--- src/rtl/ahb_apb_bridge_mp.sv ---
`default_nettype none
// ============================================================================
// ahb_apb_bridge_mp: AHB-Lite slave to NUM_SLV-port APB4 master bridge. Rev 1.0
// ============================================================================
module ahb_apb_bridge_mp #(
    parameter int ADDR_W  = 32,
    parameter int DATA_W  = 32,
    parameter int NUM_SLV = 4,
    parameter int SEL_LSB = 12,
    parameter int TIMEOUT = 255,
    parameter int TO_W    = 8
) (
    input  logic                    HCLK,
    input  logic                    HRESETn,
    input  logic                    HSELAPBif,
    input  logic [1:0]              HTRANS,
    input  logic [2:0]              HSIZE,
    input  logic                    HWRITE,
    input  logic                    HREADYin,
    input  logic [ADDR_W-1:0]       HADDR,
    input  logic [DATA_W-1:0]       HWDATA,
    output logic                    HREADYout,
    output logic [1:0]              HRESP,
    output logic [DATA_W-1:0]       HRDATA,
    output logic [ADDR_W-1:0]       PADDR,
    output logic [NUM_SLV-1:0]      PSEL,
    output logic                    PENABLE,
    output logic                    PWRITE,
    output logic [DATA_W-1:0]       PWDATA,
    output logic [DATA_W/8-1:0]     PSTRB,
    input  logic [NUM_SLV*DATA_W-1:0] PRDATA,
    input  logic [NUM_SLV-1:0]      PREADY,
    input  logic [NUM_SLV-1:0]      PSLVERR
);

    localparam int STRB_W = DATA_W / 8;
    localparam int LANE_W = $clog2(STRB_W);
    localparam int IDX_W  = (NUM_SLV > 1) ? $clog2(NUM_SLV) : 1;
    localparam int SLOTS  = 1 << IDX_W;
    // Bit i set when index value i names an existing slave.
    localparam logic [SLOTS-1:0] SLV_OK  = {SLOTS{1'b1}} >> (SLOTS - NUM_SLV);
    localparam logic [TO_W-1:0]  TO_LAST = TO_W'((TIMEOUT == 0) ? 0 : TIMEOUT - 1);

    typedef enum logic [2:0] {
        IDLE   = 3'd0,
        WDATA  = 3'd1,
        SETUP  = 3'd2,
        ACCESS = 3'd3,
        ERR1   = 3'd4,
        ERR2   = 3'd5
    } state_t;

    state_t              state;
    logic [IDX_W-1:0]    idx_q;
    logic [TO_W-1:0]     cnt;
    logic                valid;
    logic                decode_err;
    logic [IDX_W-1:0]    req_idx;
    logic                sel_ready;
    logic                sel_err;
    logic [DATA_W-1:0]   sel_rdata;
    logic                unused_htrans;

    function automatic logic [LANE_W-1:0] size_mask(input logic [2:0] size);
        return LANE_W'((32'd1 << size) - 32'd1);
    endfunction

    function automatic logic [STRB_W-1:0] lane_strb(input logic [2:0] size,
                                                     input logic [LANE_W-1:0] off);
        logic [STRB_W-1:0] m;
        m = STRB_W'((32'd1 << (32'd1 << size)) - 32'd1);
        return m << off;
    endfunction

    function automatic logic [NUM_SLV-1:0] onehot(input logic [IDX_W-1:0] idx);
        logic [NUM_SLV-1:0] o;
        for (int i = 0; i < NUM_SLV; i++) begin
            o[i] = (idx == IDX_W'(i));
        end
        return o;
    endfunction

    assign unused_htrans = HTRANS[0];
    assign valid         = HSELAPBif & HREADYin & HTRANS[1];
    assign req_idx       = HADDR[SEL_LSB +: IDX_W];
    assign decode_err    = !SLV_OK[req_idx] || (HSIZE > 3'(LANE_W)) ||
                           ((HADDR[LANE_W-1:0] & size_mask(HSIZE)) != '0);

    always_comb begin
        sel_rdata = '0;
        sel_ready = 1'b0;
        sel_err   = 1'b0;
        for (int i = 0; i < NUM_SLV; i++) begin
            if (idx_q == IDX_W'(i)) begin
                sel_rdata = PRDATA[i*DATA_W +: DATA_W];
                sel_ready = PREADY[i];
                sel_err   = PSLVERR[i];
            end
        end
    end

    always_ff @(posedge HCLK or negedge HRESETn) begin
        if (!HRESETn) begin
            state     <= IDLE;
            idx_q     <= '0;
            cnt       <= '0;
            HREADYout <= 1'b1;
            HRESP     <= 2'b00;
            HRDATA    <= '0;
            PADDR     <= '0;
            PSEL      <= '0;
            PENABLE   <= 1'b0;
            PWRITE    <= 1'b0;
            PWDATA    <= '0;
            PSTRB     <= '0;
        end else begin
            case (state)
                // ERR2 is the ready half of the error response, so it accepts like IDLE.
                IDLE, ERR2: begin
                    HRESP     <= 2'b00;
                    HREADYout <= 1'b1;
                    state     <= IDLE;
                    if (valid) begin
                        HREADYout <= 1'b0;
                        if (decode_err) begin
                            HRESP <= 2'b01;
                            state <= ERR1;
                        end else begin
                            idx_q  <= req_idx;
                            PADDR  <= HADDR;
                            PWRITE <= HWRITE;
                            if (HWRITE) begin
                                PSTRB <= lane_strb(HSIZE, HADDR[LANE_W-1:0]);
                                state <= WDATA;
                            end else begin
                                PSTRB <= '0;
                                PSEL  <= onehot(req_idx);
                                cnt   <= '0;
                                state <= SETUP;
                            end
                        end
                    end
                end
                WDATA: begin
                    PWDATA <= HWDATA;
                    PSEL   <= onehot(idx_q);
                    cnt    <= '0;
                    state  <= SETUP;
                end
                SETUP: begin
                    PENABLE <= 1'b1;
                    state   <= ACCESS;
                end
                ACCESS: begin
                    if (sel_ready) begin
                        PSEL    <= '0;
                        PENABLE <= 1'b0;
                        if (sel_err) begin
                            HRESP <= 2'b01;
                            state <= ERR1;
                        end else begin
                            if (!PWRITE) begin
                                HRDATA <= sel_rdata;
                            end
                            HREADYout <= 1'b1;
                            state     <= IDLE;
                        end
                    end else begin
                        cnt <= cnt + TO_W'(1);
                        if ((TIMEOUT != 0) && (cnt == TO_LAST)) begin
                            PSEL    <= '0;
                            PENABLE <= 1'b0;
                            HRESP   <= 2'b01;
                            state   <= ERR1;
                        end
                    end
                end
                ERR1: begin
                    HREADYout <= 1'b1;
                    state     <= ERR2;
                end
                default: begin
                    state <= IDLE;
                end
            endcase
        end
    end

endmodule
`default_nettype wire

--- config.mk ---
export PLATFORM = ihp-sg13g2
export DESIGN_NAME = ahb_apb_bridge_mp
export DESIGN_NICKNAME = d
export VERILOG_FILES = /design/src/rtl/ahb_apb_bridge_mp.sv
export SDC_FILE = /design/constraint.sdc
export NUM_CORES = 1
export LEC_CHECK = 0
export BUFFER_PORTS_ARGS = -buffer_cell sg13g2_buf_2
export CORE_MARGIN = 30
export CORE_UTILIZATION = 48
export CTS_CLUSTER_DIAMETER = 100
export DETAILED_ROUTE_END_ITERATION = 8
export PLACE_DENSITY_LB_ADDON = 0.05
export SLEW_MARGIN = 10
export SYNTH_ARGS = -nofsm -noshare
export SYNTH_HDL_FRONTEND = slang
export SYNTH_SLANG_ARGS = --single-unit
--- constraint.sdc ---
create_clock -name HCLK -period 1.5 [get_ports HCLK]
set_input_delay 0.075 -clock HCLK [delete_from_list [all_inputs] [get_ports HCLK]]
set_output_delay 0.075 -clock HCLK [all_outputs]
set_load 0.02 [all_outputs]
Word-level counts from Yosys, hierarchy flattened

Index checks and enable logic that the tools add are counted.

Output and inout bits: 109
Bits in read-only memories: 0
Flip-flop bits (word level): 122
Bits in latches: 0
Logic and storage cells: 111
Memories kept: 0
Memory bits (writable): 0
Input port bits: 210

Reductions and logical operators: 19
Div/mod/pow operators: 0
Add/subtract/negate cells: 3
Bitwise operators: 6
Shift operators: 3
Multiplexer cells: 46
Equality and inequality tests: 20
Order comparisons: 2
Multipliers: 0

Operators by type and width:

| operator                                                           | count |
|---|---|
| 32-bit two-way mux                                                 | 4 |
| 8-bit two-way mux                                                  | 4 |
| 1-bit by 3-bit left shift with 32-bit output, first input constant | 1 |
| 1-bit by 32-bit left shift with 4-bit output, first input constant | 1 |
| 4-bit two-way mux                                                  | 6 |
| 8-bit one-hot mux with 3 select lines                              | 1 |
| 1-bit two-way mux                                                  | 16 |
| 3-bit two-way mux                                                  | 5 |
| 3-bit one-hot mux with 5 select lines                              | 1 |
| 2-bit != test, second input constant                               | 6 |
| 4-bit one-hot mux with 3 select lines                              | 1 |
| 5-bit AND reduction                                                | 2 |
| 3-bit AND reduction                                                | 3 |
| 8-bit by 1-bit adder with 8-bit output, second input constant      | 1 |
| 2-bit == test, second input constant                               | 4 |
| 8-bit == test, second input constant                               | 1 |
| 2-bit two-way mux                                                  | 4 |
| 3-bit by 2-bit == test with 1-bit output, second input constant    | 2 |
| 3-bit == test, second input constant                               | 2 |
| 3-bit != test, second input constant                               | 2 |
| 2-bit nonzero test                                                 | 3 |
| 3-bit nonzero test                                                 | 2 |
| 2-bit by 1-bit == test with 1-bit output, second input constant    | 2 |
| 2-bit zero test                                                    | 2 |
| other kinds (19)                                                   | 23 |

Logic depth before layout (Yosys ltp)

Gate-level depths: netlist (run 1).

Depth after elaboration: 8
Depth in mapped cells: 9
Gate-level depth less buffers: 5

Worst setup path after synthesis (run 1)

No wires, ideal clock.

Path kind: register to register
From: register PADDR[12] (netlist name)
To: register HRDATA[0]
Cell stages (with the launch flop): 5
Clock period less this slack: 1.296 ns
Setup slack: 0.204 ns
Setup time: 0.122 ns
Data arrival time: 1.174 ns
Data required time: 1.378 ns
Cells stage by stage: dfrbpq_1 > buf_4 > buf_1 > mux4_1 > mux2_1

RTL lines:

| item                   | line | RTL |
|---|---|---|
| end signal: assignment | 163  | `HRDATA <= sel_rdata;` |
| end: declaration       | 24   | `output logic [DATA_W-1:0] HRDATA,` |

==> reports/results.ini, run 1 <==
[placement]
place_congestion=0.646
preCtsSetupSlack_ns=0.0542
dpl.hpwl_um=26400
io_buffers=316

[floorplan]
ios=319
dieArea_mm2=0.0430
initial_core_util_pct=49.5
core-area_mm2=0.0211
die_w_um=207
fp-row-count=38
tap_cells=0
fp.dieH_um=207

[route]
metal4_length_um=619
drt-total-wl_um=34300
viasPerCell=5.80
drc=0
firstDrtPassIters=6
wl_metal2_um=18100
vias=5125
wl_per_cell_um=38.8
antenna_left=0
first_iter_violations=276
dr_wl_metal3_um=15500
routed.top_layer=Metal5

[layout]
final_common_cell=buf_2
antenna_cells=0
syn_to_final_growth_pct=54.7
fillers=774
final_cell_mix=buf_2, dfrbpq_1, mux2_1, dlygate4sd3_1, buf_1
layout.nets=1086
fin_util_pct=76.5
drive_gt1_share_pct=43.3

[yosys]
ys_ff_latch=119
yosys.area.top_type=dfrbpq_1
synth.top_cells.by_area=dfrbpq_1, mux2_1, mux4_1
synth-seq-area-share_pct=55.9
syn_area_mm2=0.0104
ys_warn_count=1
synth_top_area_share_pct=55.9
yosysUniqueCellTypes=32
syn_nets=618
syn_inst=408
synth_area_per_cell_um2=25.6

[timing]
period_needed_ns=1.40
hold_viol_final=0
finClkSkew_ns=0.00786
grt_setup_unrepaired=yes
setup_ws_ns=0.0983
setup_viol=0
clock.fmax_mhz=713
slew_violations=0
worstMarginPinSlew_ns=0.266
setup-tns-final_ns=0
drv_fanout=1
slew_headroom_pct=89.4
fin_crit_sh_pct=93.4

[worst_setup_path]
crit_path_start_kind=register
critPathKind=register to register
crit_fanout=8
cp.arrival_ns=1.65
required_ns=1.75
end_kind=register

[hold_path]
holdCritPathClass=primary input to register

[clocking]
numCtsBuffers=49
clk_latency_ns=0.37
clock-sinks=119
clockBufferDepth=3
tritoncts=done
htree_levels=5
clkTransAtPathRegs_ns=0.03
cts-root-buf=buf_8

[global_route]
grt_pass1_wl_um=47600
overflow=0
grt_usage_pct=10.4
grt_pass1_vias=5608
antenna_found_initial=0
grt_max_degree=17

[run_status]
status=finished with violations
violations=fanout limit

[power]
p_leak_nw=486
vdd_drop_max_mv=15.3
power.density_mw_per_mm2=987

[job]
drv_cap=0

==> cell usage after synthesis (all sizes together) <==
| master | n |
|---|---|
| a21o | 3 |
| a21oi | 7 |
| a221oi | 3 |
| a22oi | 4 |
| and2 | 5 |
| and3 | 1 |
| buf | 31 |
| dfrbpq | 119 |
| inv | 11 |
| mux2 | 101 |
| mux4 | 34 |
| nand2 | 8 |
| nand2b | 12 |
| nand3 | 6 |
| nand3b | 2 |
| nand4 | 2 |
| nor2 | 12 |
| nor2b | 6 |
| nor3 | 8 |
| nor4 | 4 |
| o21ai | 23 |
| or2 | 3 |
| or3 | 1 |
| tielo | 1 |
| xor2 | 1 |
==> critical path, stage by stage, from the launching register on <==
cell	delay, ns
dfrbpq_1	0.25
inv_1	0.09
mux4_1	0.24
or3_1	0.23
buf_1	0.26
mux2_1	0.22
==> what timing repair did <==
item                       in CTS  in global routing
hold buffers                   68                  0
setup buffers                   0                  0
resized for setup               0                  2
hold endpoints to repair       72                  0
setup endpoints to repair       0                 21
==> worst paths after layout <==
kind | from | to | slack (ns) | depth (start not counted)
hold / removal | HREADYin | HRESP[0]$_DFFE_PN0P_ | 0.03 | 4
setup reg to reg | PADDR[13]$_DFFE_PN0P_ | HRDATA[26]$_DFFE_PN0P_ | 0.1 | 5
max in group asynchronous | HRESETn | PWDATA[16]$_DFFE_PN0P_ | 0.56 | 5
min in group asynchronous | HRESETn | PSEL[0]$_DFFE_PN0P_ | 0.34 | 2
hold reg to reg | PSTRB[2]$_DFFE_PN0P_ | PSTRB[2]$_DFFE_PN0P_ | 0.30 | 2
setup / recovery | PADDR[13]$_DFFE_PN0P_ | HRDATA[26]$_DFFE_PN0P_ | 0.1 | 5
==> registers in the layout, indices dropped and copies added (netlist names), 3 cells and up <==
register / count
PSTRB: 4
cnt: 8
PWDATA: 32
state: 3
HRDATA: 32
PADDR: 32
PSEL: 4
==> logic make-up (layout without fill, tap and decap cells) <==
kind of cell              Yosys count  in the layout  share of synthesized area (%)
AOI/OAI and AO/OA                  40             40                           3.81
xor gates and xnor gates            1              1                          0.139
and+or+nand+nor                    70             70                           6.21
other                               1              1                         0.0695
DFF                               119            119                           55.9
buffers and inverters              42            517                           3.95
muxes                             135            135                           30.0
==> metrics by stage <==
step           instance area [um2]  hold WS (ns)  total power [mW]  cells
4_1_cts                      16100       0.00671              15.9    883
3_5_place_dp                 13500         0.266              11.4    757
3_3_place_gp                 13500         0.264              11.3    755
2_1_floorplan                10400         0.172              9.53    408
6_report                     16100        0.0336              15.9    883
5_1_grt                      16100        0.0199              16.5    883
==> area by class of cell <==
class	count	area [um2]	share of cell area, %
clock buffers	49	1500	9.32
clock inverters	9	49.0	0.303
inverters	11	59.9	0.371
multi-input cells	246	4190	25.9
flip-flops and latches	119	5830	36.1
tie cells	1	7.26	0.0450
repair buffers	448	4510	27.9
==> per-layer routing <==
layer / vias to the layer above / track usage, %
Metal4: 4 / 0
Metal2: 2443 / 26.0
Metal5: - / 0
Metal3: 83 / 16.7
Metal1: 2595 / -
==> power breakdown <==
part           switching (mW)  internal [mW]  total (mW)
sequential              0.554           6.19        6.75
clock                    1.24           3.17        4.41
combinational            2.28           2.49        4.77
total                    4.07           11.9        15.9
Power figures use the tool's default switching activity.
==> run 2, diff against run 1 <==
CELL_PAD_IN_SITES_DETAIL_PLACEMENT = 1   (was not set)
CELL_PAD_IN_SITES_GLOBAL_PLACEMENT = 1   (was not set)
CORE_UTILIZATION = 38   (was 48)
==> run 2 against run 1 <==
Combinational power is essentially flat. Design area decreased by 0.54%. Die area grew 18%. Clock skew down 0.0018 ns. The flow still finishes with violations (fanout limit). Largest cell class unchanged.
==> reports/results.ini, run 2 (synthesis gave the netlist of run 1 again) <==
[clocking]
numCtsBuffers=49  ; unchanged
clock-sinks=119  ; unchanged
clockBufferDepth=3  ; unchanged
tritoncts=done
clk_latency_ns=0.37  ; about the same
clkTransAtPathRegs_ns=0.02  ; about the same
htree_levels=5  ; unchanged
cts-root-buf=buf_8

[power]
netSwitchingPower_mw=4.15  ; +1.9%
vdd_drop_max_mv=8.67  ; -43%
p_seq_share_pct=42.2  ; -0.2 points
p_comb_share_pct=29.9  ; about the same
clkPwrFrac_pct=27.9  ; +0.2 points
switching_share_pct=26.0  ; +0.43 points
p_leak_nw=747  ; +54%
power.density_mw_per_mm2=994  ; +0.76%
intPower_mw=11.8  ; -0.37%

[worst_setup_path]
critPathSlowestCell=buf_1
cp.arrival_ns=1.63  ; -0.02 ns
critPathKind=register to register
timing.rr.end=HRDATA[24]$_DFFE_PN0P_
path_buf_inv=3  ; +1
slowest_delay_ns=0.27  ; about the same
reg2reg_depth=5  ; unchanged
path_delay_family=buffers and inverters
crit_path_start_kind=register
r2r_start=PADDR[13]$_DFFE_PN0P_
reg2reg_slack_ns=0.11  ; about the same
path_common_cell=buf_1
crit_fanout=8  ; unchanged
cp_cell_sequence=buf_2, buf_1, buf_1, mux4_1, mux2_1
required_ns=1.75  ; about the same
end_kind=register

[hold_path]
hold_depth=4  ; unchanged
holdCritPathClass=primary input to register
hold_path_end=HREADYout$_DFFE_PN1P_
hp-start=HREADYin

[run_status]
status=finished with violations
violations=fanout limit

[layout]
fin_util_pct=59.8  ; -17 points
drive_gt1_share_pct=42.9  ; -0.37 points
antenna_cells=0  ; unchanged
multi_input_area_mm2=0.00419  ; unchanged
largestRegisters=HRDATA x32, PADDR x32, PWDATA x32
final_cell_mix=buf_2, dfrbpq_1, mux2_1, dlygate4sd3_1, buf_1
seq_area_mm2=0.00583  ; unchanged
final_area_mm2=0.0161  ; -0.54%
syn_to_final_growth_pct=53.8
fillers=1592  ; +110%
instances_no_fill=879  ; -0.45%
final_common_cell=buf_2
layout.nets=1082  ; -0.37%

[route]
first_iter_violations=235  ; -15%
firstDrtPassIters=4  ; -2
viasPerCell=5.79  ; -0.31%
wl_per_cell_um=41.1  ; +6.0%
drc=0  ; unchanged
vias=5086  ; -0.76%
antenna_left=0  ; unchanged
drt-total-wl_um=36200  ; +5.5%

[timing]
setup-tns-final_ns=0  ; unchanged
grt_setup_unrepaired=no
clock.fmax_mhz=720  ; +0.99%
period_needed_ns=1.39  ; -0.0137 ns
drv_fanout=1  ; unchanged
setup_viol=0  ; unchanged
fin_crit_sh_pct=92.5  ; -0.91 points
finClkSkew_ns=0.00603  ; -0.00183 ns
slew_violations=0  ; unchanged
slew_headroom_pct=88.5  ; -0.93 points
worstMarginPinSlew_ns=0.289  ; +0.0232 ns
hold_viol_final=0  ; unchanged

[floorplan]
fp.dieH_um=226  ; +8.8%
fp-row-count=43  ; +13%
ios=319  ; unchanged
dieArea_mm2=0.0510  ; +18%
initial_core_util_pct=38.9  ; -11 points
core-area_mm2=0.0268  ; +27%
die_w_um=226  ; +8.8%
tap_cells=0  ; unchanged

[global_route]
overflow=0  ; unchanged
grt_max_degree=17  ; unchanged
grt_usage_pct=9.39  ; -1.0 points
antenna_found_initial=0  ; unchanged
grt_pass1_vias=5783  ; +3.1%
grt_pass1_wl_um=51300  ; +7.8%

[job]
drv_cap=0  ; unchanged

[placement]
place_area_mm2=0.0134  ; -0.55%
place_congestion=0.629  ; -2.6%
io_buffers=316  ; unchanged
dpl.hpwl_um=28300  ; +7.4%
dp_cells=753  ; -0.53%

-- run 2: layer usage --
metal   track usage, %  vias to the layer above  wire, um
Metal3            15.0                       41     16400
Metal1               -                     2577         -
Metal5               0                        -         0
Metal2            23.2                     2468     19400
Metal4           0.213                        0       325
-- run 2: worst max-delay path by stage --
stage / startpoint / to / slack [ns] / depth (start not counted)
after floorplan: PADDR[12]$_DFFE_PN0P_ / HRDATA[0]$_DFFE_PN0P_ / 0.20 / 4
after global placement: state[0]$_DFFE_PN0P_ / PADDR[24]$_DFFE_PN0P_ / 0.11 / 6
after detailed placement: state[0]$_DFFE_PN0P_ / PADDR[27]$_DFFE_PN0P_ / 0.07 / 6
after CTS: state[0]$_DFFE_PN0P_ / PADDR[27]$_DFFE_PN0P_ / 0.06 / 6
after global routing: PADDR[13]$_DFFE_PN0P_ / HRDATA[29]$_DFFE_PN0P_ / 0.007 / 5
final: PADDR[13]$_DFFE_PN0P_ / HRDATA[24]$_DFFE_PN0P_ / 0.11 / 5
-- run 2: worst min-delay path: stages --
cell      delay [ns]
buf_2           0.06
nand3_1         0.06
nor4_2          0.05
nand2b_1        0.09
-- run 2: area by class of cell --
type | instances | share of cell area, %
clock buffer | 49 | 9.37
tie | 1 | 0.0452
sequential | 119 | 36.3
inverter | 11 | 0.373
timing repair buffer | 444 | 27.5
multi-input combinational | 246 | 26.1
clock inverter | 9 | 0.305
-- run 2: stage by stage --
step / worst slack [ns] / power (mW) / hold slack (ns)
2_1_floorplan: 0.204 / 9.53 / 0.172
3_3_place_gp: 0.114 / 11.3 / 0.265
3_5_place_dp: 0.0668 / 11.4 / 0.266
4_1_cts: 0.0646 / 16.0 / 0.00390
5_1_grt: 0.00676 / 16.6 / 0.00909
6_report: 0.112 / 16.0 / 0.00776
-- run 2: power by group through the flow --
stage / logic (mW) / clock network [mW] / registers, mW
detailed placement: 4.67 / 0 / 6.74
global placement: 4.63 / 0 / 6.69
global route: 5.10 / 4.68 / 6.86
floorplan: 2.23 / 0 / 7.31
CTS: 4.80 / 4.46 / 6.73
finish: 4.77 / 4.45 / 6.74
-- run 2: what timing repair did --
action	CTS	global route
endpoints found under the setup margin	0	17
resized for setup	0	0
setup buffers	0	1
hold buffers	67	0
endpoints found under the hold margin	69	0
==> run 3, diff against run 2 <==
ABC_AREA = 1   (was not set)
CORE_UTILIZATION = 37   (was 38)
==> run 3 against run 2 <==
The flow still finishes with violations (fanout limit). Die area up 3.7%. Clock power is essentially flat. Setup slack better by 0.031 ns. Fmax increased by 2.3%. Count of clock-buffer cells in the layout did not move. Worst hold slack improved by 0.0064 ns. Critical endpoint is now HRDATA[28]$_DFFE_PN0P_. Final cell count is 22% higher. Critical path depth rose by 7. Register-to-register slack better by 0.03 ns. Combinational power grew 14%.
==> reports/results.ini, run 3 <==
[clocking]
htree_levels=5  ; unchanged
clock-sinks=119  ; unchanged
numCtsBuffers=49  ; unchanged
clkTransAtPathRegs_ns=0.02  ; about the same
tritoncts=done
clk_latency_ns=0.38  ; about the same
cts-root-buf=buf_8
clockBufferDepth=3  ; unchanged

[route]
firstDrtPassIters=5  ; +1
vias=6166  ; +21%
drt-total-wl_um=39700  ; +9.7%
viasPerCell=5.76  ; -0.41%
antenna_left=0  ; unchanged
first_iter_violations=297  ; +26%
wl_per_cell_um=37.1  ; -9.9%
drc=0  ; unchanged

[global_route]
grt_max_degree=17  ; unchanged
grt_usage_pct=9.73  ; +0.34 points
grt_pass1_wl_um=55200  ; +7.7%
grt_pass1_vias=6789  ; +17%
antenna_found_initial=0  ; unchanged
overflow=0  ; unchanged

[run_status]
violations=fanout limit
status=finished with violations

[worst_setup_path]
crit_path_start_kind=register
critPathKind=register to register
crit_fanout=8  ; unchanged
crit_start=PADDR[12]$_DFFE_PN0P_
r2r_start=PADDR[12]$_DFFE_PN0P_
required_ns=1.74  ; about the same
cp.arrival_ns=1.60  ; -0.03 ns
end_kind=register

[yosys]
yosys.area.top_type=dfrbpq_1
ys_ff_latch=119  ; unchanged
synthTopCellsByCount=dfrbpq_1, a22oi_1, nand2_1
syn_inst=572  ; +40%
ys_warn_count=1  ; unchanged
synth.top_cells.by_area=dfrbpq_1, mux2_1, a22oi_1
yosys_most_used_dff=dfrbpq_1
synth-seq-area-share_pct=54.6  ; -1.3 points
synth_top_area_share_pct=54.6  ; -1.3 points
syn_nets=782  ; +27%
yosysUniqueCellTypes=29  ; -9.4%
synth_area_per_cell_um2=18.7  ; -27%
yosysMostFrequentCell=dfrbpq_1
syn_area_mm2=0.0107  ; +2.3%

[placement]
place_congestion=0.631  ; +0.22%
preCtsSetupSlack_ns=-0.145  ; -0.212 ns
place_area_mm2=0.0139  ; +3.9%
io_buffers=316  ; unchanged
dp_cells=942  ; +25%
dpl.hpwl_um=30700  ; +8.5%

[floorplan]
die_w_um=230  ; +1.8%
core-area_mm2=0.0282  ; +5.0%
dieArea_mm2=0.0528  ; +3.7%
ios=319  ; unchanged
initial_core_util_pct=37.9  ; -1.0 points
tap_cells=0  ; unchanged
fp-row-count=44  ; +2.3%
fp.dieH_um=230  ; +1.8%

[hold_path]
hp-start=PRDATA[42]
holdCritPathClass=primary input to register

[layout]
final_area_mm2=0.0166  ; +3.6%
syn_to_final_growth_pct=55.8
instances_no_fill=1070  ; +22%
drive_gt1_share_pct=41.6  ; -1.3 points
layout.nets=1273  ; +18%
final_cell_mix=buf_2, dfrbpq_1, dlygate4sd3_1, buf_1, a22oi_1
final_common_cell=buf_2
antenna_cells=0  ; unchanged
fillers=1812  ; +14%
largestRegisters=HRDATA x32, PADDR x32, PWDATA x32

[timing]
drv_fanout=1  ; unchanged
finClkSkew_ns=0.0205  ; +0.0145 ns
slew_violations=0  ; unchanged
setup_viol=0  ; unchanged
setup_ws_ns=0.143  ; +0.0308 ns
fin_crit_sh_pct=90.5  ; -2.1 points
whs_ns=0.0141  ; +0.00638 ns
grt_setup_unrepaired=no
setup-tns-final_ns=0  ; unchanged
period_needed_ns=1.36  ; -0.0308 ns
clock.fmax_mhz=737  ; +2.3%
slew_headroom_pct=89.0  ; +0.49 points
worstMarginPinSlew_ns=0.277  ; -0.0123 ns
hold_viol_final=0  ; unchanged

[power]
vdd_drop_max_mv=9.68  ; +12%
p_leak_nw=771  ; +3.2%
power.density_mw_per_mm2=1010  ; +1.4%

[job]
drv_cap=0  ; unchanged

## run 3: what timing repair did
action,CTS,global route
pin swaps,1,0
endpoints found under the setup margin,14,25
hold buffers,69,0
gates resized for setup,2,5
setup buffers,1,0
hold endpoints to repair,71,0
## run 3: layout make-up
cell class / instances / area (um2) / area share [%]
Clock inverter: 9 / 49.0 / 0.295
Clock buffer: 49 / 1500 / 9.04
Inverter: 34 / 194 / 1.17
Tie cell: 1 / 7.26 / 0.0436
Sequential cell: 119 / 5830 / 35.1
Timing Repair Buffer: 474 / 4840 / 29.1
Multi-Input combinational cell: 384 / 4200 / 25.3
## run 3: path summary, 6_finish.rpt
check | end | cells past startpoint | slack [ns]
min reg2reg | PSEL[3]$_DFFE_PN0P_ | 2 | 0.28
min | HRDATA[10]$_DFFE_PN0P_ | 4 | 0.01
max in group asynchronous | PADDR[13]$_DFFE_PN0P_ | 4 | 0.57
min in group asynchronous | HRDATA[13]$_DFFE_PN0P_ | 2 | 0.35
max | HRDATA[28]$_DFFE_PN0P_ | 12 | 0.14
max reg2reg | HRDATA[28]$_DFFE_PN0P_ | 12 | 0.14
## run 3: report_power, final
group	switching, mW	internal, mW
Combinational	3.10	2.33
Clock	1.30	3.17
Sequential	0.572	6.29
## run 3: cells by family after synthesis
group | after synthesis | share of synthesized area, %
other | 1 | 0.0680
and+or+nand+nor | 201 | 16.1
AOI/OAI and AO/OA | 122 | 12.9
xor gates and xnor gates | 1 | 0.136
muxes | 60 | 10.2
buffers and inverters | 68 | 5.98
DFF | 119 | 54.6
## run 3: through the flow
| stage | power, mW | util (%) |
|---|---|---|
| CTS | 16.8 | 59.0 |
| finish | 16.8 | 59.0 |
| global route | 17.6 | 59.0 |
| detailed placement | 12.1 | 49.4 |
| global placement | 12.0 | 49.4 |
| floorplan | 9.77 | - |
## run 3: metal layers
| metal | wire [um] | vias up | GRT usage, % |
|---|---|---|---|
| Metal5 | 0 | - | 0 |
| Metal4 | 510 | 0 | 0 |
| Metal3 | 18100 | 93 | 15.6 |
| Metal2 | 21100 | 2998 | 24.2 |
| Metal1 | - | 3075 | - |
## run 3: critical path: stages, from the launching register on
cell and delay [ns]:
dfrbpq_2 0.22, inv_1 0.08, nand2_1 0.06, nor2b_1 0.04, nor2_1 0.06, nand2_1 0.08
nand2b_2 0.13, nor2_2 0.13, buf_4 0.15, buf_8 0.09, buf_2 0.09, nor2_1 0.05
a21oi_2 0.05
